### src/rtl/barrel_shift_r_seq_if.sv
// Handshake bundle for barrel_shift_r_seq: operand in, result out, plus busy status.
interface barrel_shift_r_seq_if #(
  parameter int ADDRESS_BITS = 3
);
  localparam int WIDTH = 2 ** ADDRESS_BITS;

  logic                    in_valid;
  logic                    in_ready;
  logic [WIDTH-1:0]        num;
  logic [ADDRESS_BITS-1:0] amt;
  logic                    out_valid;
  logic                    out_ready;
  logic [WIDTH-1:0]        shifted;
  logic                    busy;

  modport master (
    output in_valid, num, amt, out_ready,
    input  in_ready, out_valid, shifted, busy
  );

  modport slave (
    input  in_valid, num, amt, out_ready,
    output in_ready, out_valid, shifted, busy
  );
endinterface

### src/rtl/barrel_shift_r_seq.sv
// Sequential right barrel shifter: one log stage (shift by 2^k) per clock.
// Optional ZERO_BYPASS_EN: amt==0 skips the shift stages and goes straight to DONE.
module barrel_shift_r_seq #(
  parameter int ADDRESS_BITS = 3,
  parameter bit ARITH        = 1'b0
) (
  input  logic              clk,
  input  logic              rst_n,
  barrel_shift_r_seq_if.slave bus
);
  localparam int WIDTH = 2 ** ADDRESS_BITS;
  localparam int STW   = $clog2(ADDRESS_BITS) + 1;

  typedef enum logic [1:0] {IDLE, SHIFT, DONE} state_t;

  state_t                  state_q, state_d;
  logic [WIDTH-1:0]        data_q, data_d;
  logic [ADDRESS_BITS-1:0] amt_q, amt_d;
  logic                    fill_q, fill_d;
  logic [STW-1:0]          stage_q, stage_d;

  // Every stage's candidate result is built in parallel; the current stage picks one.
  logic [ADDRESS_BITS-1:0][WIDTH-1:0] stage_res;
  logic [WIDTH-1:0]                   cur_res;
  logic                               cur_bit;
  logic                               last_stage;

  for (genvar k = 0; k < ADDRESS_BITS; k++) begin : g_stage
    assign stage_res[k] = {{(2 ** k){fill_q}}, data_q[WIDTH-1:(2 ** k)]};
  end

  always_comb begin
    cur_res = data_q;
    cur_bit = 1'b0;
    for (int k = 0; k < ADDRESS_BITS; k++) begin
      if (stage_q == STW'(k)) begin
        cur_res = stage_res[k];
        cur_bit = amt_q[k];
      end
    end
  end

  assign last_stage = (stage_q == STW'(ADDRESS_BITS - 1));

  always_comb begin
    state_d = state_q;
    data_d  = data_q;
    amt_d   = amt_q;
    fill_d  = fill_q;
    stage_d = stage_q;
    case (state_q)
      IDLE: begin
        if (bus.in_valid) begin
          data_d  = bus.num;
          amt_d   = bus.amt;
          fill_d  = ARITH ? bus.num[WIDTH-1] : 1'b0;
          stage_d = '0;
`ifdef ZERO_BYPASS_EN
          state_d = (bus.amt == '0) ? DONE : SHIFT;
`else
          state_d = SHIFT;
`endif
        end
      end
      SHIFT: begin
        if (cur_bit) data_d = cur_res;
        if (last_stage) begin
          stage_d = '0;
          state_d = DONE;
        end else begin
          stage_d = stage_q + STW'(1);
        end
      end
      DONE: begin
        if (bus.out_ready) state_d = IDLE;
      end
      default: state_d = IDLE;
    endcase
  end

  always_ff @(posedge clk or negedge rst_n) begin
    if (!rst_n) begin
      state_q <= IDLE;
      data_q  <= '0;
      amt_q   <= '0;
      fill_q  <= 1'b0;
      stage_q <= '0;
    end else begin
      state_q <= state_d;
      data_q  <= data_d;
      amt_q   <= amt_d;
      fill_q  <= fill_d;
      stage_q <= stage_d;
    end
  end

  // Pure state decodes: nothing combinational from in_valid/out_ready reaches the outputs.
  assign bus.in_ready  = (state_q == IDLE);
  assign bus.out_valid = (state_q == DONE);
  assign bus.busy      = (state_q != IDLE);
  assign bus.shifted   = data_q;
endmodule

### src/flat_wrapper.sv
// flat-port wrapper written by rule: the top's interface ports become plain ports
module barrel_shift_r_seq_flat 
#(
  parameter int ADDRESS_BITS = 3,
  parameter bit ARITH        = 1'b0
)
  (clk, rst_n, bus_in_valid, bus_num, bus_amt, bus_out_ready, bus_in_ready, bus_out_valid, bus_shifted, bus_busy);
  barrel_shift_r_seq_if #(.ADDRESS_BITS(ADDRESS_BITS)) bus_i ();
  input  logic clk;
  input  logic rst_n;
  input wire logic [$bits(bus_i.in_valid)-1:0] bus_in_valid;
  input wire logic [$bits(bus_i.num)-1:0] bus_num;
  input wire logic [$bits(bus_i.amt)-1:0] bus_amt;
  input wire logic [$bits(bus_i.out_ready)-1:0] bus_out_ready;
  output wire logic [$bits(bus_i.in_ready)-1:0] bus_in_ready;
  output wire logic [$bits(bus_i.out_valid)-1:0] bus_out_valid;
  output wire logic [$bits(bus_i.shifted)-1:0] bus_shifted;
  output wire logic [$bits(bus_i.busy)-1:0] bus_busy;
  assign bus_i.in_valid = bus_in_valid;
  assign bus_i.num = bus_num;
  assign bus_i.amt = bus_amt;
  assign bus_i.out_ready = bus_out_ready;
  assign bus_in_ready = bus_i.in_ready;
  assign bus_out_valid = bus_i.out_valid;
  assign bus_shifted = bus_i.shifted;
  assign bus_busy = bus_i.busy;
  barrel_shift_r_seq #(.ADDRESS_BITS(ADDRESS_BITS), .ARITH(ARITH)) u_core (.clk(clk), .rst_n(rst_n), .bus(bus_i));
endmodule
### config.mk
export PLATFORM = ihp-sg13g2
export DESIGN_NAME = barrel_shift_r_seq_flat
export DESIGN_NICKNAME = d
export VERILOG_FILES = /design/src/rtl/barrel_shift_r_seq_if.sv /design/src/rtl/barrel_shift_r_seq.sv /design/src/flat_wrapper.sv
export SDC_FILE = /design/constraint.sdc
export NUM_CORES = 1
export LEC_CHECK = 0
export ABC_AREA = 1
export ABC_CLOCK_PERIOD_IN_PS = 1700
export BUFFER_PORTS_ARGS = -buffer_cell sg13g2_buf_4
export CORE_AREA = 20 20 83 86
export DETAILED_ROUTE_END_ITERATION = 6
export DIE_AREA = 0 0 103 106
export PLACE_DENSITY_LB_ADDON = 0.3
export SLEW_MARGIN = 20
export SYNTH_ARGS = -nofsm -noshare
export SYNTH_HDL_FRONTEND = slang
export SYNTH_SLANG_ARGS = --single-unit
### constraint.sdc
create_clock -name clk -period 1.7 [get_ports clk]
set_input_delay 0.255 -clock clk [delete_from_list [all_inputs] [get_ports clk]]
set_output_delay 0.255 -clock clk [all_outputs]
set_load 0.005 [all_outputs]
### ihp-sg13g2_excerpts/config.mk
# Excerpt of ihp-sg13g2/config.mk
# The design's config.mk overrides what is set with ?=.
export DONT_USE_CELLS += \
sg13g2_lgcp_1 \
sg13g2_sighold \
sg13g2_slgcp_1 \
sg13g2_dfrbp_2
export MIN_ROUTING_LAYER    ?= Metal2
export MAX_ROUTING_LAYER    ?= Metal5
### ihp-sg13g2_excerpts/tech.lef
# Excerpt of ihp-sg13g2/lef/sg13g2_tech.lef
LAYER Metal1
  TYPE ROUTING ;
  DIRECTION HORIZONTAL ;
  PITCH 0.42 ;
  WIDTH 0.16 ;
END Metal1
LAYER Metal2
  TYPE ROUTING ;
  DIRECTION VERTICAL ;
  PITCH 0.48 ;
  WIDTH 0.20 ;
END Metal2
LAYER Metal3
  TYPE ROUTING ;
  DIRECTION HORIZONTAL ;
  PITCH 0.42 ;
  WIDTH 0.20 ;
END Metal3
LAYER Metal4
  TYPE ROUTING ;
  DIRECTION VERTICAL ;
  PITCH 0.48 ;
  WIDTH 0.20 ;
END Metal4
LAYER Metal5
  TYPE ROUTING ;
  DIRECTION HORIZONTAL ;
  PITCH 0.42 ;
  WIDTH 0.20 ;
END Metal5
# Excerpt of ihp-sg13g2/lef/sg13g2_stdcell.lef
SITE CoreSite
  CLASS CORE ;
  SIZE 0.48 BY 3.78 ;
END CoreSite
### ihp-sg13g2_excerpts/setRC.tcl
# Excerpt of ihp-sg13g2/setRC.tcl
# kohm/um and pF/um, for estimates until the routed wires are extracted.
set_layer_rc -layer Metal2 -resistance 2.53519E-03 -capacitance 1.69121E-04
set_layer_rc -layer Metal3 -resistance 1.54329E-03 -capacitance 1.82832E-04
set_layer_rc -layer Metal4 -resistance 6.31424E-04 -capacitance 1.66454E-04
set_layer_rc -layer Metal5 -resistance 6.84051E-04 -capacitance 8.57431E-05
set_wire_rc -signal -resistance 2.07259E-03 -capacitance 1.73072E-04
set_wire_rc -clock -resistance 2.48603E-03 -capacitance 1.44812E-04
### ihp-sg13g2_excerpts/cells.lib
/* An excerpt, not the whole library; the values are those that the flow read. Cells: for some kinds
   of gate, the type with the most total area after synthesis of the first run. Some cells of the
   worst setup path after layout of the first run are included. Some of that path's arcs have their
   delay table, in full. Further tables are examples, with their first few index points only. Other
   cells, attributes and tables are omitted. */
/* ihp-sg13g2/lib/sg13g2_stdcell_typ_1p20V_25C.lib */
library (sg13g2_stdcell_typ_1p20V_25C) {
  delay_model : table_lookup;
  capacitive_load_unit (1,pf);
  leakage_power_unit : "1pW";
  time_unit : "1ns";
  voltage_unit : "1V";
  nom_temperature : 25;
  nom_voltage : 1.2;
  operating_conditions (sg13g2_stdcell_typ_1p20V_25C) {
    process : 1;
    temperature : 25;
    voltage : 1.2;
  }
  power_lut_template (POWER_7x7ds1) {
    variable_1 : input_transition_time;
    variable_2 : total_output_net_capacitance;
  }
  lu_table_template (TIMING_DELAY_7x7ds1) {
    variable_1 : input_net_transition;
    variable_2 : total_output_net_capacitance;
  }
  power_lut_template (passive_POWER_7x1ds1) {
    variable_1 : input_transition_time;
  }
  cell (sg13g2_dfrbpq_1) {
    area : 48.9888;
    cell_leakage_power : 510.516;
    pin (Q) {
      direction : "output";
      function : "IQ";
      max_capacitance : 0.3;
      timing () {
        related_pin : "CLK";
        timing_sense : non_unate;
        timing_type : rising_edge;
        cell_fall (TIMING_DELAY_7x7ds1) {
          index_1 ("0.0186, 0.0966, 0.174, 0.3294, 0.6408, 1.263, 2.5074");
          index_2 ("0.001, 0.0234, 0.039, 0.0648, 0.108, 0.18, 0.3");
          values ( \
            "0.154285, 0.209118, 0.243731, 0.300859, 0.396453, 0.555453, 0.820278", \
            "0.191894, 0.246853, 0.281603, 0.338701, 0.434144, 0.593605, 0.857955", \
            "0.217177, 0.272107, 0.306819, 0.363899, 0.459339, 0.618299, 0.883161", \
            "0.253708, 0.308658, 0.343414, 0.400468, 0.495945, 0.654813, 0.919667", \
            "0.304544, 0.359502, 0.394272, 0.451322, 0.546755, 0.705678, 0.97054", \
            "0.373717, 0.428682, 0.463415, 0.520528, 0.615938, 0.774976, 1.03977", \
            "0.460282, 0.51517, 0.549932, 0.607023, 0.702482, 0.861511, 1.12629" \
          );
        }
      }
    }
    pin (CLK) {
      direction : "input";
      capacitance : 0.00276968;
      internal_power () {
        rise_power (passive_POWER_7x1ds1) {
          index_1 ("0.0186, 0.0966, 0.174");
          values ( \
            "0.0110468, 0.0106605, 0.0106869" \
          );
        }
      }
    }
    pin (D) {
      direction : "input";
      capacitance : 0.00141962;
    }
    pin (RESET_B) {
      direction : "input";
      capacitance : 0.00508666;
    }
    ff (IQ,IQN) {
      clear : "RESET_B'";
      clocked_on : "CLK";
      next_state : "D";
    }
  }
  cell (sg13g2_nand2_1) {
    area : 7.2576;
    cell_leakage_power : 81.2456;
    pin (Y) {
      direction : "output";
      function : "!(A*B)";
      max_capacitance : 0.3;
      timing () {
        related_pin : "A";
        timing_sense : negative_unate;
        timing_type : combinational;
        cell_fall (TIMING_DELAY_7x7ds1) {
          index_1 ("0.0186, 0.0966, 0.174, 0.3294, 0.6408, 1.263, 2.5074");
          index_2 ("0.001, 0.0234, 0.039, 0.0648, 0.108, 0.18, 0.3");
          values ( \
            "0.0301493, 0.124142, 0.187883, 0.29313, 0.469409, 0.762919, 1.25192", \
            "0.0529312, 0.165599, 0.230177, 0.335584, 0.511926, 0.805905, 1.2946", \
            "0.0657727, 0.201198, 0.27019, 0.377409, 0.55381, 0.84744, 1.33675", \
            "0.083334, 0.257155, 0.338092, 0.455491, 0.636576, 0.930417, 1.41947", \
            "0.108238, 0.339725, 0.442995, 0.58445, 0.789091, 1.09727, 1.58804", \
            "0.142924, 0.458353, 0.594399, 0.778627, 1.03151, 1.38982, 1.91688", \
            "0.191579, 0.617376, 0.80621, 1.05328, 1.38733, 1.84044, 2.47157" \
          );
        }
      }
      internal_power () {
        related_pin : "B";
        rise_power (POWER_7x7ds1) {
          index_1 ("0.0186, 0.0966");
          index_2 ("0.001, 0.0234, 0.039");
          values ( \
            "0.00191815, 0.00206323, 0.00203896", \
            "0.00176814, 0.00192937, 0.00193448" \
          );
        }
      }
    }
    pin (A) {
      direction : "input";
      capacitance : 0.00288593;
    }
    pin (B) {
      direction : "input";
      capacitance : 0.00297812;
    }
  }
  cell (sg13g2_nor2_1) {
    area : 7.2576;
    cell_leakage_power : 82.9235;
    pin (Y) {
      direction : "output";
      function : "!(A+B)";
      max_capacitance : 0.3;
    }
    pin (A) {
      direction : "input";
      capacitance : 0.00304068;
    }
    pin (B) {
      direction : "input";
      capacitance : 0.00291906;
    }
  }
  cell (sg13g2_nor3_2) {
    area : 16.3296;
    pin (Y) {
      direction : "output";
      function : "!(A+B+C)";
      max_capacitance : 0.6;
      timing () {
        related_pin : "B";
        timing_sense : negative_unate;
        timing_type : combinational;
        cell_rise (TIMING_DELAY_7x7ds1) {
          index_1 ("0.0186, 0.0966, 0.174, 0.3294, 0.6408, 1.263, 2.5074");
          index_2 ("0.001, 0.0468, 0.078, 0.1296, 0.216, 0.36, 0.6");
          values ( \
            "0.0646975, 0.269395, 0.406645, 0.633352, 1.01275, 1.64505, 2.69874", \
            "0.0892436, 0.298488, 0.43628, 0.663492, 1.04352, 1.67575, 2.72967", \
            "0.103805, 0.324675, 0.46273, 0.689967, 1.07028, 1.70316, 2.75697", \
            "0.121817, 0.374676, 0.516109, 0.744561, 1.12484, 1.75806, 2.81241", \
            "0.144463, 0.459076, 0.61494, 0.853322, 1.23753, 1.87139, 2.92623", \
            "0.178861, 0.584793, 0.771326, 1.04058, 1.44919, 2.09473, 3.1501", \
            "0.233236, 0.762208, 1.00207, 1.33103, 1.8054, 2.50736, 3.5984" \
          );
        }
      }
    }
    pin (A) {
      direction : "input";
      capacitance : 0.00575969;
    }
    pin (B) {
      direction : "input";
      capacitance : 0.0057518;
    }
    pin (C) {
      direction : "input";
      capacitance : 0.00557185;
    }
  }
}
Use of the excerpt's cells after synthesis of the first run
{ "synth_cell_usage": {"columns": ["lib_cell", "n", "area_um2"], "rows": [
  ["dfrbpq_1", 16, 783.8],
  ["nand2_1", 51, 370.1],
  ["nor2_1", 12, 87.1],
  ["nor3_2", 1, 16.3],
  ["types not in the excerpt (15)", 57, 542.5],
  ["all cells", 137, 1799.9]
]} }

Worst setup path after layout of the first run, arc by arc
With extracted wires. A load is pins plus wire; the timer also models wire resistance, so a delay can differ from the table's value at that load.
{ "layout_path_start": {"path_type": "flip-flop to flip-flop", "launch_clk_at_ns": 0.1782} }
{ "layout_arcs": {"columns": ["lib_cell", "pins", "edges", "input_wire_delay_ns", "input_slew_ns", "fanout", "load_pF", "cell_delay_ns", "t_out_ns"], "rows": [
  ["dfrbpq_1", "CLK->Q", "rise->fall", 0.0000, 0.0527, 7, 0.0455, 0.2739, 0.4522],
  ["nor3_2", "B->Y", "fall->rise", 0.0010, 0.1443, 5, 0.0244, 0.2088, 0.6620],
  ["nand2_2", "A->Y", "rise->fall", 0.0002, 0.1887, 2, 0.0129, 0.1007, 0.7629],
  ["nand2_2", "B->Y", "fall->rise", 0.0001, 0.0746, 2, 0.0106, 0.0585, 0.8215],
  ["nand2_2", "A->Y", "rise->fall", 0.0001, 0.0437, 8, 0.0348, 0.1134, 0.9349],
  ["nand2_1", "A->Y", "fall->rise", 0.0003, 0.1197, 1, 0.0036, 0.0574, 0.9926],
  ["nand2_1", "A->Y", "rise->fall", 0.0000, 0.0438, 1, 0.0080, 0.0687, 1.0613]
]} }
{ "layout_path_end": {"t_arrival_ns": 1.0614, "required_time_ns": 1.7541, "slack_ns": 0.6927} }

==> summary.md, run 1 <==
| Metric | Value |
|---|---|
| Worst-path clk slew | 0.05 ns |
| Crit start category | flop |
| Leak Pwr | 111 nW |
| Share of layout cells above drive strength 1 | 0.278 |
| Vias per std cell | 5.43 |
| Layout area overhead | 23.1% |
| Max VDD drop | 8300 uV |
| CP arrival | 1.06 ns |
| Tcrit/Tclk final | 0.593 |
| Core footprint | 3770 um2 |
| DRT iter0 DRCs | 59 |
| Longest Clk Path Bufs | 2 |
| Ys Warns | 1 |
| DRC | 0 |
| Critical Path RT | 1.75 ns |
| Max_cap viols | 0 |
| Cell taking the most area after synthesis | dfrbpq_1 |
| Initial antenna violation count | 0 |
| Max H-tree Level | 2 |
| DIE AREA | 10900 um2 |
| Metal4 Use GR | 0 |
| Max Fclk | 0.993 GHz |
| Final Setup Violations | 0 |
| Setup TNS | 0 ns |
| Vias in the first global route | 906 |
| Placer Congestion | 0.490 |
| Total track usage | 0.0475 |
| Metal3 Track Usage GR | 0.0741 |
| Post-layout util | 0.587 |
| ANT cells | 0 |
| Most common cell after layout, fill and taps aside | nand2_1 |
| Hold crit path type | input port to asynchronous set/reset pin |
| Slew @ Worst Pin | 0.240 ns |
| Clk_skew | 0.00730 ns |
| Largest net degree at the start of global routing | 9 |
| Net Count, Synth | 152 |
| Post-cts sizing count | 0 |
| Grt peak-use layer | Metal2 |
| Clk Latency, worst-skew pair | 0.18 ns |
| Most frequent cells in the layout | 51 x nand2_1, 25 x buf_4, 16 x dfrbpq_1 |
| Rows | 16 |
| Fin crit period | 1.01 ns |
| Cts hold-fix bufs | 0 |
| Global route overflow | 0 |
| Max-fanout violation count | 0 |
| Critical path fanouts, max | 8 |
| CTS Buf Count | 5 |
| Placed wire-length estimate | 2.86 mm |
| Port Buffers | 25 |
| # IOs | 26 |
| 1st-pass router iterations | 4 |
| Final non-filler cell total | 169 |
| Hold Fails Final Rpt | 0 |
| Wire per inst | 20.7 um |
| RSZ-0062 raised after global routing | false |
| Worst Setup End Kind | flop |
| Die width | 103 um |
| First-pass GRT wire length | 5.63 mm |
| Placed cells | 164 |
| Synthesized area | 1800 um2 |
| Syn Inst Count | 137 |
| Total number of vias | 917 |
| Root Buffer | buf_2 |
| Final wirelength | 3.50 mm |
| Slew HR | 0.904 |
| Final #Nets | 186 |
| Clk sinks | 16 |
| Slew Limit Fails | 0 |
| Avg Inst Size Synth | 13.1 um2 |
| Register area share after synthesis | 0.435 |
| Outcome | finished clean |
| Ranking of synthesized cells by area | dfrbpq_1 44%, nand2_1 21%, nor2_1 4.8% |
| Number of distinct library cells after synthesis | 19 |
| Initial Util | 0.477 |
| Setup CP Type | flop to flop |
| Post-CTS setup buffers | 0 |
| GR Util Metal2 | 0.123 |
| Flops & latches, synth | 16 |
| ANT nets after route | 0 |
| Synth top area share | 0.435 |
| Tap cell instance count | 0 |
| CTS tree | done |
| Die H | 106 um |
| P per Cell Area | 866 nW/um2 |
## final timing paths
check | from | to | slack (ns) | depth (start not counted)
worst min-delay path | rst_n | u_core.bus.shifted[5] | 0.25 | 1
worst max register to register | u_core.stage_q[1] | u_core.bus.shifted[7] | 0.69 | 6
min in group clk | bus_amt[0] | u_core.amt_q[0] | 0.26 | 3
max in group asynchronous | rst_n | u_core.bus.shifted[3] | 1.15 | 2
worst max-delay path | u_core.stage_q[1] | u_core.bus.shifted[7] | 0.69 | 6
worst min register to register | u_core.bus.shifted[0] | u_core.bus.shifted[0] | 0.30 | 2
## critical path: stages, from the launching register on
cell	delay (ns)
dfrbpq_1	0.27
nor3_2	0.21
nand2_2	0.10
nand2_2	0.06
nand2_2	0.11
nand2_1	0.06
nand2_1	0.07
## cell type report
| type | instances | area [um2] |
|---|---|---|
| clock buffer | 5 | 45.4 |
| fill | 212 | 1560 |
| inverter | 12 | 78.0 |
| multi-input combinational | 108 | 924 |
| sequential | 16 | 784 |
| timing repair buffer | 28 | 385 |
## where the power goes
part / internal (mW) / switching (mW)
clock: 0.0581 / 0.0781
combinational: 0.391 / 0.517
sequential: 0.765 / 0.110
## sequential cells by signal, summed over array words and instances, names as in the netlist
name / flops
u_core.stage_q: 3
u_core.amt_q: 3
u_core.bus.shifted: 8
u_core.state_q: 2
## synthesized netlist by cell type, drive strengths merged
| cell | n |
|---|---|
| nor2 | 15 |
| buf | 1 |
| o21ai | 8 |
| nor2b | 5 |
| nand2b | 5 |
| a21oi | 5 |
| nand3 | 8 |
| mux2 | 2 |
| inv | 12 |
| nand2 | 58 |
| nor3 | 2 |
| dfrbpq | 16 |
## per-layer routing
layer / part of all wire / wire [um] / up-vias
Metal2: 0.54 / 1900 / 399
Metal4: 0.011 / 37 / 0
Metal5: 0 / 0 / -
Metal1: - / - / 507
Metal3: 0.45 / 1560 / 11
## per-stage QoR
| stage | power, mW | hold slack (ns) | worst slack, ns | cell area, um2 |
|---|---|---|---|---|
| 4_1_cts | 1.92 | 0.245 | 0.689 | 2220 |
| 5_1_grt | 2.06 | 0.231 | 0.616 | 2220 |
| 3_3_place_gp | 1.76 | 0.286 | 0.708 | 2170 |
| 2_1_floorplan | 1.47 | 0.269 | 0.865 | 1800 |
| 6_report | 1.92 | 0.250 | 0.693 | 2220 |
| 3_5_place_dp | 1.79 | 0.286 | 0.715 | 2170 |
## cells by family after synthesis
kind of cell,count (synthesis),synth area share
and+or+nand+nor,93,0.421
DFF,16,0.435
AOI/OAI and AO/OA,13,0.0716
buffers and inverters,13,0.0514
muxes,2,0.0202
No activity file was read; power rests on OpenSTA's default activity.
==> run 2: changes to the inputs <==
- ABC_CLOCK_PERIOD_IN_PS: 1700 -> 900
- clock period: 1.7 -> 0.9 ns (I/O delays scaled with it)
==> summary.md, run 2 (synthesis gave the netlist of run 1 again) <==
| Metric | Value |
|---|---|
| Outcome | finished with violations |
| Failing checks | setup timing |
| Worst-path clk slew | 0.06 ns (about the same) |
| Die H | 106 um (unchanged) |
| CP endpoint | u_core.bus.shifted[3] |
| Dpl ws | -0.0294 ns (-0.745 ns) |
| Worst Hold Depth | 2 |
| Slew @ Worst Pin | 0.160 ns (-0.0791 ns) |
| Combinational power share | 0.510 (+0.037) |
| Clk Latency, worst-skew pair | 0.19 ns (about the same) |
| FF-to-FF setup slack | -0.02 ns (-0.71 ns) |
| Total number of vias | 978 (+6.7%) |
| Final #Nets | 205 (+10%) |
| Max-fanout violation count | 0 (unchanged) |
| Most common cell after layout, fill and taps aside | nand2_1 |
| RSZ-0062 raised after global routing | true |
| First-pass GRT wire length | 6.13 mm (+9.0%) |
| Max_cap viols | 0 (unchanged) |
| Placer Congestion | 0.491 (+0.35%) |
| Worst setup margin | -0.0158 ns (-0.708 ns) |
| Crit path top cell by count | nand2_2 |
| Clk_skew | 0.0158 ns (+0.00853 ns) |
| Slew Limit Fails | 0 (unchanged) |
| Internal | 2.48 mW (+100%) |
| Vias per std cell | 5.20 (-4.1%) |
| Longest Clk Path Bufs | 2 (unchanged) |
| Placed wire-length estimate | 2.98 mm (+4.0%) |
| Clk sinks | 16 (unchanged) |
| DIE AREA | 10900 um2 (unchanged) |
| ANT nets after route | 0 (unchanged) |
| Worst Setup End Kind | flop |
| Setup CP Type | flop to flop |
| # IOs | 26 (unchanged) |
| Layout area overhead | 32.9% |
| Tap cell instance count | 0 (unchanged) |
| Worst Setup SP | u_core.stage_q[0] |
| Sequential power share | 0.421 (-0.035) |
| Most frequent cells in the layout | 47 x nand2_1, 26 x buf_4, 18 x buf_1 |
| Fin crit period | 0.916 ns (-0.0915 ns) |
| Core footprint | 3770 um2 (unchanged) |
| Leak Pwr | 100 nW (-9.5%) |
| Worst R2R End | u_core.bus.shifted[3] |
| Wire per inst | 20.0 um (-3.6%) |
| DRC | 0 (unchanged) |
| CP Cell Sequence | inv_4 -> nor3_2 -> nand2_2 -> a21oi_2 -> nand2_1 -> nand2_2 |
| Slew HR | 0.936 (+0.0316) |
| Max VDD drop | 27700 uV (+230%) |
| Root Buffer | buf_2 |
| Sw Pwr | 1.44 mW (+100%) |
| 1st-pass router iterations | 4 (unchanged) |
| Slowest CP cell | dfrbpq_2 |
| CP arrival | 0.98 ns (-0.08 ns) |
| Worst path depth | 6 (unchanged) |
| Sw Share | 0.367 (about the same) |
| RR Startpoint | u_core.stage_q[0] |
| Critical path fanouts, max | 7 (-1) |
| Initial Util | 0.477 (unchanged) |
| Cts hold-fix bufs | 0 (unchanged) |
| Max H-tree Level | 2 (unchanged) |
| Rows | 16 (unchanged) |
| Initial antenna violation count | 0 (unchanged) |
| Clk pwr share | 0.070 (about the same) |
| Tcrit/Tclk final | 1.02 (+0.425) |
| ANT cells | 0 (unchanged) |
| Final wirelength | 3.75 mm (+7.3%) |
| Max reg flops | 8 (unchanged) |
| Post-layout util | 0.634 (+0.0466) |
| CP bufs+invs | 1 (+1) |
| Share of layout cells above drive strength 1 | 0.314 (+0.0357) |
| Die width | 103 um (unchanged) |
| Hold crit path type | input port to flop |
| Crit path largest cell delay | 0.22 ns (-0.05 ns) |
| Critical Path RT | 0.97 ns (-0.78 ns) |
| Delay-heaviest family, CP | simple AND/OR/NAND/NOR gates |
| Largest net degree at the start of global routing | 9 (unchanged) |
| P per Cell Area | 1640 nW/um2 (+89%) |
| Total track usage | 0.0531 (+0.00559) |
| Hold Fails Final Rpt | 0 (unchanged) |
| Max Fclk | 1.09 GHz (+10%) |
| Fill count | 209 (-1.4%) |
| Global route overflow | 0 (unchanged) |
| FF-to-FF path depth | 6 (unchanged) |
| Port Buffers | 25 (unchanged) |
| Vias in the first global route | 988 (+9.1%) |
| DRT iter0 DRCs | 78 (+32%) |
| CTS tree | done |
| Final Setup Violations | 5 (+5) |
| Crit start category | flop |
| CTS Buf Count | 5 (unchanged) |
[run 2: cell types whose count changed in the layout (fill, tap and decap cells not counted)]
cell,before,now
buf_1,3,18
dfrbpq_2,0,4
inv_4,2,3
buf_2,5,8
inv_2,1,0
nand2_2,7,11
nand2_1,51,47
buf_4,25,26
dfrbpq_1,16,12
[run 2: what timing repair did]
action	4_1_cts	5_1_grt
pin swaps	4	3
gates cloned	0	0
setup buffers	4	2
setup endpoints to repair	9	14
resized for setup	6	4
[run 2: how the worst min path moves through the flow]
stage	start	end	slack, ns
2_1_floorplan	rst_n	u_core.amt_q[0]	0.23
3_3_place_gp	u_core.bus.shifted[0]	u_core.bus.shifted[0]	0.29
3_5_place_dp	u_core.amt_q[0]	u_core.amt_q[0]	0.29
4_1_cts	bus_amt[2]	u_core.amt_q[2]	0.12
5_1_grt	bus_amt[2]	u_core.amt_q[2]	0.12
6_report	bus_amt[2]	u_core.amt_q[2]	0.13
[run 2: power groups by stage]
stage | clock, mW | combinational [mW] | sequential (mW)
after floorplan | 0 | 1.17 | 1.61
after global placement | 0 | 1.84 | 1.64
after detailed placement | 0 | 1.87 | 1.65
after CTS | 0.276 | 1.94 | 1.65
after global routing | 0.309 | 2.24 | 1.68
final | 0.273 | 2.00 | 1.65
[run 2: final cells by class]
| cell class | instances | area (um2) | area share |
|---|---|---|---|
| multi-input cells | 108 | 938 | 0.392 |
| flip-flops and latches | 16 | 791 | 0.331 |
| repair buffers | 47 | 535 | 0.224 |
| inverters | 12 | 81.6 | 0.0341 |
| clock buffers | 5 | 45.4 | 0.0190 |
[run 2: layer usage]
metal | track usage | wire length, um
Metal5 | 0 | 0
Metal3 | 0.0826 | 1620
Metal4 | 0 | 131
Metal2 | 0.138 | 2010
[run 2: stage by stage]
step | instance area (um2) | cells | hold WS (ns) | total power [mW] | setup TNS [ns]
final | 2390 | 188 | 0.133 | 3.92 | -0.0493
after detailed placement | 2280 | 178 | 0.293 | 3.53 | -0.180
after floorplan | 1800 | 137 | 0.232 | 2.79 | 0
after global routing | 2390 | 188 | 0.116 | 4.23 | -0.967
after CTS | 2360 | 186 | 0.122 | 3.87 | -0.0526
after global placement | 2280 | 178 | 0.288 | 3.48 | -0.0000120
==> run 3: changes to the inputs <==
- ABC_AREA: 1 -> unset
- RECOVER_POWER: unset -> 50
==> summary.md, run 3 <==
| Metric | Value |
|---|---|
| Crit path top cell by count | mux2_1 |
| Global route overflow | 0 (unchanged) |
| Post-synth top cells | 17 x o21ai_1, 16 x dfrbpq_1, 13 x inv_1 |
| Slew HR | 0.908 (-0.0281) |
| Top-count cell post-synth | o21ai_1 |
| Most frequent cells in the layout | 29 x buf_4, 23 x buf_1, 17 x o21ai_1 |
| Die H | 106 um (unchanged) |
| Max H-tree Level | 2 (unchanged) |
| ANT cells | 0 (unchanged) |
| Setup TNS | -0.336 ns (-0.287 ns) |
| Placed wire-length estimate | 3.12 mm (+4.7%) |
| Root Buffer | buf_2 |
| ANT nets after route | 0 (unchanged) |
| Port Buffers | 25 (unchanged) |
| RR Startpoint | u_core.stage_q[1] |
| Max reg flops | 8 (unchanged) |
| Worst-path clk slew | 0.05 ns (about the same) |
| Critical Path RT | 0.98 ns (about the same) |
| Critical path fanouts, max | 4 (-3) |
| Layout area overhead | 37.0% |
| Final Setup Violations | 9 (+4) |
| Failing checks | setup timing |
| Number of distinct library cells after synthesis | 27 (+8) |
| 1st-pass router iterations | 4 (unchanged) |
| Final #Nets | 193 (-5.9%) |
| Delay-heaviest family, CP | multiplexers |
| Cell taking the most area after synthesis | dfrbpq_1 |
| Slew @ Worst Pin | 0.231 ns (+0.0703 ns) |
| Die width | 103 um (unchanged) |
| Syn Inst Count | 117 (-15%) |
| CTS Buf Count | 5 (unchanged) |
| Clk_skew | 0.00645 ns (-0.00938 ns) |
| Avg Inst Size Synth | 15.3 um2 (+16%) |
| DIE AREA | 10900 um2 (unchanged) |
| Total number of vias | 1033 (+5.6%) |
| # IOs | 26 (unchanged) |
| First-pass GRT wire length | 6.24 mm (+1.8%) |
| Wire per inst | 21.8 um (+9.4%) |
| Initial Util | 0.473 (-0.00385) |
| CP bufs+invs | 1 (unchanged) |
| Outcome | finished with violations |
| Total track usage | 0.0540 (+0.000963) |
| Rows | 16 (unchanged) |
| Worst Setup End Kind | flop |
| Slowest CP cell | dfrbpq_2 |
| Crit path largest cell delay | 0.19 ns (-0.03 ns) |
| Max-fanout violation count | 0 (unchanged) |
| Final wirelength | 3.84 mm (+2.5%) |
| Hold path startpoint | bus_out_ready |
| Max_cap viols | 0 (unchanged) |
| Worst Setup SP | u_core.stage_q[1] |
| CTS tree | done |
| Ys Warns | 1 (unchanged) |
| Slew Limit Fails | 0 (unchanged) |
| Vias in the first global route | 1020 (+3.2%) |
| Dpl ws | -0.0471 ns (-0.0177 ns) |
| Clk Latency, worst-skew pair | 0.20 ns (about the same) |
| Worst setup margin | -0.0487 ns (-0.0329 ns) |
| Placer Congestion | 0.525 (+6.8%) |
| Hold Fails Final Rpt | 0 (unchanged) |
| Largest net degree at the start of global routing | 9 (unchanged) |
| Net Count, Synth | 132 (-13%) |
| Flops & latches, synth | 16 (unchanged) |
| Top FF cell, synth | dfrbpq_1 |
| Register area share after synthesis | 0.439 (+0.00361) |
| CP arrival | 1.03 ns (+0.05 ns) |
| Tcrit/Tclk final | 1.05 (+0.0366) |
| Max Fclk | 1.05 GHz (-3.5%) |
| Leak Pwr | 95.5 nW (-4.8%) |
| Clk sinks | 16 (unchanged) |
| Most common cell after layout, fill and taps aside | buf_4 |
| Core footprint | 3770 um2 (unchanged) |
| Longest Clk Path Bufs | 2 (unchanged) |
| P per Cell Area | 1600 nW/um2 (-2.2%) |
| DRC | 0 (unchanged) |
| RSZ-0062 raised after global routing | true |
| Vias per std cell | 5.87 (+13%) |
| Fin crit period | 0.949 ns (+0.0329 ns) |
| Setup CP Type | flop to flop |
| Ranking of synthesized cells by area | dfrbpq_1 44%, o21ai_1 8.6%, mux2_1 8.1% |
| Synthesized area | 1790 um2 (-0.81%) |
| Initial antenna violation count | 0 (unchanged) |
| Tap cell instance count | 0 (unchanged) |
| Synth top area share | 0.439 (+0.00361) |
| CP Cell Sequence | mux2_1 -> a221oi_1 -> buf_1 -> nor2_2 -> mux2_1 |
| Max VDD drop | 10500 uV (-62%) |
| Hold crit path type | input port to flop |
| DRT iter0 DRCs | 101 (+29%) |
| Share of layout cells above drive strength 1 | 0.295 (-0.0184) |
| Crit start category | flop |
[run 3: cell types whose count changed in the layout (fill, tap and decap cells not counted), sizes merged, moves of 5 or more]
cell   previous run  this run
nand2            58         9
nand3             8         2
a22oi             0         7
nor4              0         5
buf              52        65
nor2             15         6
o21ai             8        17
mux2              2         8
[run 3: final cells by class]
type                    count  area (um2)
repair buffers             61         675
multi-input cells          81         862
flip-flops and latches     16         791
inverters                  13        72.6
fillers                   217        1330
clock buffers               5        45.4
[run 3: where the power goes]
part	internal (mW)	switching, mW
logic	1.11	0.914
clock network	0.110	0.167
registers	1.45	0.173
total	2.66	1.25
[run 3: worst paths after layout]
kind / to / slack [ns] / depth (start not counted)
min in group asynchronous: u_core.amt_q[2] / 0.47 / 2
setup reg to reg: u_core.bus.shifted[5] / -0.05 / 5
hold / removal: u_core.state_q[1] / 0.09 / 2
hold reg to reg: u_core.bus.shifted[0] / 0.31 / 2
setup / recovery: u_core.bus.shifted[5] / -0.05 / 5
max in group asynchronous: u_core.bus.shifted[3] / 0.39 / 2
[run 3: kinds of logic (layout without fill, tap and decap cells)]
kind of cell,after synthesis,count (layout),synth area share
DFF,16,16,0.439
AOI/OAI and AO/OA,29,29,0.159
xor gates and xnor gates,1,1,0.00813
buffers and inverters,20,79,0.0854
and+or+nand+nor,43,43,0.227
muxes,8,8,0.0813
[run 3: repair_timing]
| item | in CTS | in global routing |
|---|---|---|
| endpoints found under the setup margin | 14 | 15 |
| setup buffers | 0 | 1 |
| resized for setup | 4 | 8 |
| hold buffers | 0 | 0 |
| pin swaps | 4 | 2 |
[run 3: stage by stage]
stage               total power, mW  utilization  std cells  cell area (um2)  hold slack [ns]
finish                         3.92        0.648        176             2450           0.0873
global route                   4.20        0.648        176             2450           0.0695
CTS                            3.89        0.641        175             2420           0.0839
detailed placement             3.59        0.626        170             2360            0.295
global placement               3.54        0.626        170             2360            0.290
floorplan                      2.78            -        117             1790            0.216
[run 3: per-layer routing]
metal   vias up  wire, um  global-route usage
Metal3       36      1680              0.0803
Metal5        -         0                   0
Metal2      457      2010               0.146
Metal4        0       152                   0
Metal1      540         -                   -
